--- src/rtl/trig_pkg.sv ---
// Shared widths, quadrant type and the elaboration-time quarter-wave table builder
// for the sine/cosine lookup pipeline.
package trig_pkg;

  localparam int unsigned DATA_W  = 17;
  localparam int unsigned FRAC_W  = 10;
  localparam int unsigned STEPS_Q = 6;

  typedef logic [1:0] quad_t;

  // round(sin(k*90deg/steps) * 2^frac), k in 0..steps; Taylor series so no math library is needed
  function automatic int sin_q(int k, int steps = int'(STEPS_Q), int frac = int'(FRAC_W));
    real x;
    real term;
    real acc;
    x    = 3.14159265358979323846 * real'(k) / (2.0 * real'(steps));
    term = x;
    acc  = x;
    for (int n = 1; n < 12; n++) begin
      term = -term * x * x / real'((2 * n) * (2 * n + 1));
      acc  = acc + term;
    end
    return $rtoi(acc * (2.0 ** frac) + 0.5);
  endfunction

endpackage

--- src/rtl/trig_quarter_rom.sv ---
// Quarter-wave sine magnitude table with two combinational read ports.
module trig_quarter_rom #(
  parameter int unsigned STEPS_Q = 6,
  parameter int unsigned FRAC_W  = 10,
  parameter int unsigned DATA_W  = 17,
  localparam int unsigned ADDR_W = $clog2(STEPS_Q + 1)
) (
  input  logic [ADDR_W-1:0] addr_sin,
  input  logic [ADDR_W-1:0] addr_cos,
  output logic [DATA_W-1:0] mag_sin,
  output logic [DATA_W-1:0] mag_cos
);
  import trig_pkg::*;

  logic [DATA_W-1:0] tbl [STEPS_Q + 1];

  for (genvar k = 0; k <= int'(STEPS_Q); k++) begin : g_tbl
    assign tbl[k] = DATA_W'(sin_q(k, int'(STEPS_Q), int'(FRAC_W)));
  end

  assign mag_sin = tbl[addr_sin];
  assign mag_cos = tbl[addr_cos];

endmodule

--- src/rtl/trig_lut_pipe.sv ---
// Three-stage sin/cos lookup: normalise/range-check, quarter-table lookup, sign apply.
// One global advance enable stalls every stage when the output is held.
module trig_lut_pipe #(
  parameter int unsigned DATA_W  = 17,
  parameter int unsigned FRAC_W  = 10,
  parameter int unsigned STEPS_Q = 6,
  parameter int unsigned ANG_W   = 6
) (
  input  logic              clk,
  input  logic              reset,
  input  logic              in_valid,
  output logic              in_ready,
  input  logic [ANG_W-1:0]  in_angle,
  output logic              out_valid,
  input  logic              out_ready,
  output logic [DATA_W-1:0] sin_out,
  output logic [DATA_W-1:0] cos_out,
  output logic              out_err
);
  import trig_pkg::*;

  localparam int unsigned R_W  = $clog2(STEPS_Q + 1);
  localparam int          FULL = int'(4 * STEPS_Q);
  localparam int          LIM  = FULL - 1;
  localparam int          STP  = int'(STEPS_Q);

  logic adv;
  assign adv      = !out_valid || out_ready;
  assign in_ready = adv;

  // S1 combinational: fold negative angles, split into quadrant and offset
  int             ang;
  int             a;
  quad_t          q_c;
  logic [R_W-1:0] r_c;
  logic           err_c;

  always_comb begin
    ang   = int'($signed(in_angle));
    err_c = (ang > LIM) || (ang < -LIM);
    a     = (ang < 0) ? ang + FULL : ang;
    if (a >= 3 * STP)      q_c = 2'd3;
    else if (a >= 2 * STP) q_c = 2'd2;
    else if (a >= STP)     q_c = 2'd1;
    else                   q_c = 2'd0;
    r_c = R_W'(a - int'(q_c) * STP);
    if (err_c) begin
      q_c = 2'd0;
      r_c = '0;
    end
  end

  logic           v1;
  quad_t          q1;
  logic [R_W-1:0] r1;
  logic           err1;

  always_ff @(posedge clk) begin
    if (reset) begin
      v1   <= 1'b0;
      q1   <= 2'd0;
      r1   <= '0;
      err1 <= 1'b0;
    end else if (adv) begin
      v1   <= in_valid;
      q1   <= q_c;
      r1   <= r_c;
      err1 <= err_c;
    end
  end

  // S2: odd quadrants swap which port reads the complementary index
  logic [R_W-1:0]    addr_sin;
  logic [R_W-1:0]    addr_cos;
  logic [DATA_W-1:0] mag_sin;
  logic [DATA_W-1:0] mag_cos;

  assign addr_sin = q1[0] ? R_W'(STEPS_Q) - r1 : r1;
  assign addr_cos = q1[0] ? r1 : R_W'(STEPS_Q) - r1;

  trig_quarter_rom #(
    .STEPS_Q(STEPS_Q),
    .FRAC_W (FRAC_W),
    .DATA_W (DATA_W)
  ) u_rom (
    .addr_sin(addr_sin),
    .addr_cos(addr_cos),
    .mag_sin (mag_sin),
    .mag_cos (mag_cos)
  );

  logic              v2;
  logic              err2;
  logic              neg_sin2;
  logic              neg_cos2;
  logic [DATA_W-1:0] mag_sin2;
  logic [DATA_W-1:0] mag_cos2;

  always_ff @(posedge clk) begin
    if (reset) begin
      v2       <= 1'b0;
      err2     <= 1'b0;
      neg_sin2 <= 1'b0;
      neg_cos2 <= 1'b0;
      mag_sin2 <= '0;
      mag_cos2 <= '0;
    end else if (adv) begin
      v2       <= v1;
      err2     <= err1;
      neg_sin2 <= q1[1];
      neg_cos2 <= q1[1] ^ q1[0];
      mag_sin2 <= mag_sin;
      mag_cos2 <= mag_cos;
    end
  end

  // S3: apply quadrant signs; out-of-range entries are forced to zero
  always_ff @(posedge clk) begin
    if (reset) begin
      out_valid <= 1'b0;
      out_err   <= 1'b0;
      sin_out   <= '0;
      cos_out   <= '0;
    end else if (adv) begin
      out_valid <= v2;
      out_err   <= err2;
      sin_out   <= err2 ? '0 : (neg_sin2 ? -mag_sin2 : mag_sin2);
      cos_out   <= err2 ? '0 : (neg_cos2 ? -mag_cos2 : mag_cos2);
    end
  end

endmodule

--- config.mk ---
export PLATFORM = ihp-sg13g2
export DESIGN_NAME = trig_lut_pipe
export DESIGN_NICKNAME = d
export VERILOG_FILES = /design/src/rtl/trig_pkg.sv /design/src/rtl/trig_quarter_rom.sv /design/src/rtl/trig_lut_pipe.sv
export SDC_FILE = /design/constraint.sdc
export NUM_CORES = 1
export LEC_CHECK = 0
export BUFFER_PORTS_ARGS = -buffer_cell sg13g2_buf_2
export CAP_MARGIN = 20
export CORE_UTILIZATION = 40
export CTS_CLUSTER_SIZE = 8
export DETAILED_ROUTE_END_ITERATION = 10
export GPL_TIMING_DRIVEN = 0
export PLACE_DENSITY = 0.57
export RECOVER_POWER = 25
export SETUP_SLACK_MARGIN = 0.5
export SLEW_MARGIN = 20
export SYNTH_ARGS = -nofsm -noshare
export SYNTH_HDL_FRONTEND = slang
export SYNTH_SLANG_ARGS = --single-unit
--- constraint.sdc ---
create_clock -name clk -period 1.6 [get_ports clk]
set_input_delay 0.08 -clock clk [delete_from_list [all_inputs] [get_ports clk]]
set_output_delay 0.08 -clock clk [all_outputs]
set_load 0.02 [all_outputs]
==> impl_results.md <==
* Final Util at 54.0%
* Final Power at 0.00267 W
* Sequential cell area at 2350 µm²
* Die Height at 147 µm
* Filler Cell Count at 727
* Worst Skew at 0.00559 ns
* MaxCap Viol Count at 0
* Total global-route track usage at 7.06%
* Psw at 0.000543 W
* RSZ-0062 raised after global routing: true
* P&R area growth vs syn at 31.8%
* Final hold viol count at 0
* Synth cell types at 30
* Fmax achieved at 0.909 GHz
* Crit-path max FO at 8
* Die extent in x at 147 µm
* Register bit total from synthesis at 48
* Tapcells at 0
* DP Wirelength at 8370 µm
* H-tree levels at 3
* Multi-input gate area at 2360 µm²
* Core Footprint at 12,300 µm²
* Sw Ratio at 20.3%
* Req. time, crit path at 1.72 ns
* DR WL/cell at 23.2 µm
* Drt pass-1 iters at 4
* CP endpoint kind: register
* Layout cell share with drive strength beyond 1 at 16.3%
* Post-layout net count at 483
* RD Place Congestion at 0.467
* Ys Warns at 1
* GRT overflow at 0
* Syn_area_per_cell at 15.1 µm²
* Cell taking the most area after synthesis: dfrbpq_1
* Max-fanout violation count at 0
* Worst-Margin Slew at 0.228 ns
* Status: finished clean
* I/O pin count at 47
* Detailed router's first-iteration violation count at 198
* Pwr Density at 403 nW/µm²
* Root Driver: buf_4
* Area contributors post-synth: dfrbpq_1, a21oi_1, nand2_1
* Routed WL at 10,900 µm
* Seq pwr share at 65.8%
* TritonCTS clock tree: built
* HP Class: input pin to register
* Cts bufs inserted at 9
* Total number of vias at 2,632
* Sink Count at 48
* Pleak at 383 nW
* First-pass GRT wire length at 17,000 µm
* Post-synthesis sequential area ratio at 46.8%
* Worst-path clk slew at 0.05 ns
* Initial core utilization at 41.0%
* # rows at 29
* Drt drc at 0
* Vias in the first global route at 2,625
* Number of routed nets with antenna violations at 0
* Initial antenna violation count at 0
* Fin crit period at 1.10 ns
* Clock Path Buffers at 2
* Worst setup SP type: register
* Comb pwr share at 16.4%
* Full die area at 21,600 µm²
* Final slew viol count at 0
* Tcrit/Tclk final at 68.7%
* Slew headroom at 90.9%
* Port buffer count at 44
* CP Class: register to register
* Cells after synthesis at 332
* Clock power share at 17.8%
* Max rail drop VDD at 0.00824 V
* CP arrival at 1.22 ns
* Syn Std Cell Area at 5030 µm²
* # setup viols final at 0
* Vias per inst at 5.59
* Largest net degree at the start of global routing at 9
* Pint at 0.00213 W
* Clk Latency, worst-skew pair at 0.24 ns
* N_diodes at 0
* Post-synth top area share at 46.8%
layout make-up:
class                   instances  share of cell area, %
flip-flops and latches         48                   35.5
repair buffers                 83                   14.5
multi-input cells             235                   35.6
tie cells                      48                   5.26
clock buffers                   9                   1.97
inverters                      12                   1.18
plain buffers                  36                   6.00
cell usage after synthesis:
cell type  number
nor2_1         34
a221oi_1        8
or4_1           1
inv_1          12
xnor2_1        10
nand2b_1       11
dfrbpq_1       48
nor4_1          3
o21ai_1        23
nor2_2          2
a22oi_1        18
nor2b_2         1
nor2b_1        10
a21o_1          2
xor2_1          7
nand3_1         2
buf_1          28
buf_2           4
a21oi_1        30
and2_1          4
nand2_1        36
or2_1           1
nand3b_1        6
mux2_1          6
nor3_1         15
buf_4           4
or3_1           1
tiehi           1
nor3_2          3
nand2b_2        1
placed cells by master, fill, tap and decap left out, drive strengths merged:
master    n
tiehi    48
nor2b    11
buf     128
inv      12
o21ai    23
xor2      7
nor4      3
and2      4
nand3b    6
nor2     36
nand2    36
nand2b   12
a21oi    30
xnor2    10
mux2      6
a21o      2
or4       1
or3       1
a221oi    8
or2       1
nand3     2
nor3     18
a22oi    18
dfrbpq   48
power groups by stage:
stage / Clock (W) / Sequential [W] / Combinational [W]
floorplan: 0 / 0.00179 / 0.000248
CTS: 0.000488 / 0.00176 / 0.000416
detailed placement: 0 / 0.00178 / 0.000383
global placement: 0 / 0.00178 / 0.000364
finish: 0.000475 / 0.00176 / 0.000438
global route: 0.000541 / 0.00176 / 0.000484
critical path, stage by stage, from the launching register on:
cell      delay (ns)
dfrbpq_2        0.20
nor2b_2         0.09
buf_8           0.08
buf_16          0.08
nor2_2          0.08
buf_8           0.10
nand2b_2        0.05
buf_8           0.08
buf_16          0.08
nor3_2          0.08
a21o_1          0.08
worst paths after layout:
check	endpoint	startpoint	cells after the start	slack, ns
setup / recovery	cos_out[15]	out_valid	10	0.50
hold / removal	v1	in_valid	3	0.02
setup reg to reg	cos_out[15]	out_valid	10	0.50
hold reg to reg	sin_out[9]	sin_out[9]	2	0.28
metrics by stage:
stage / setup TNS [ns] / hold slack, ns / instance area (µm²) / setup WS (ns) / std cells
2_1_floorplan: 0 / 0.190 / 5370 / 0.596 / 379
3_3_place_gp: 0 / 0.269 / 5770 / 0.456 / 423
3_5_place_dp: -0.0978 / 0.272 / 5940 / -0.0306 / 447
4_1_cts: 0 / 0.0148 / 6450 / 0.455 / 466
5_1_grt: 0 / 0.0205 / 6620 / 0.435 / 471
6_report: 0 / 0.0234 / 6620 / 0.500 / 471
cells by family after synthesis:
logic type	count (synthesis)	synth area share (%)
AO/OA/AOI/OAI	81	16.3
XOR/XNOR	17	4.91
buffers and inverters	48	7.22
flip-flops	48	46.8
multiplexers	6	2.17
other	1	0.144
AND/OR/NAND/NOR	131	22.5
state kept, by name (all words and copies together) (netlist names), 2 cells and up:
| signal | flops |
|---|---|
| r1 | 3 |
| mag_sin2 | 7 |
| mag_cos2 | 6 |
| cos_out | 11 |
| sin_out | 11 |
| q1 | 2 |
layer usage:
layer | part of all wire, % | vias to the layer above | track usage [%] | wire (µm)
Metal4 | 4.3 | 0 | 0.0852 | 465
Metal5 | 0 | - | 0 | 0
Metal2 | 54 | 1173 | 19.1 | 5950
Metal1 | - | 1391 | - | -
Metal3 | 41 | 68 | 10.2 | 4520
what timing repair did:
| action | in CTS | in global routing |
|---|---|---|
| gates resized for setup | 37 | 27 |
| setup endpoints to repair | 47 | 42 |
| pin swaps | 3 | 11 |
| setup buffers | 10 | 5 |
| hold buffers | 0 | 0 |
| endpoints found under the hold margin | 0 | 0 |
| gates cloned | 0 | 0 |
Power figures use the tool's default switching activity.
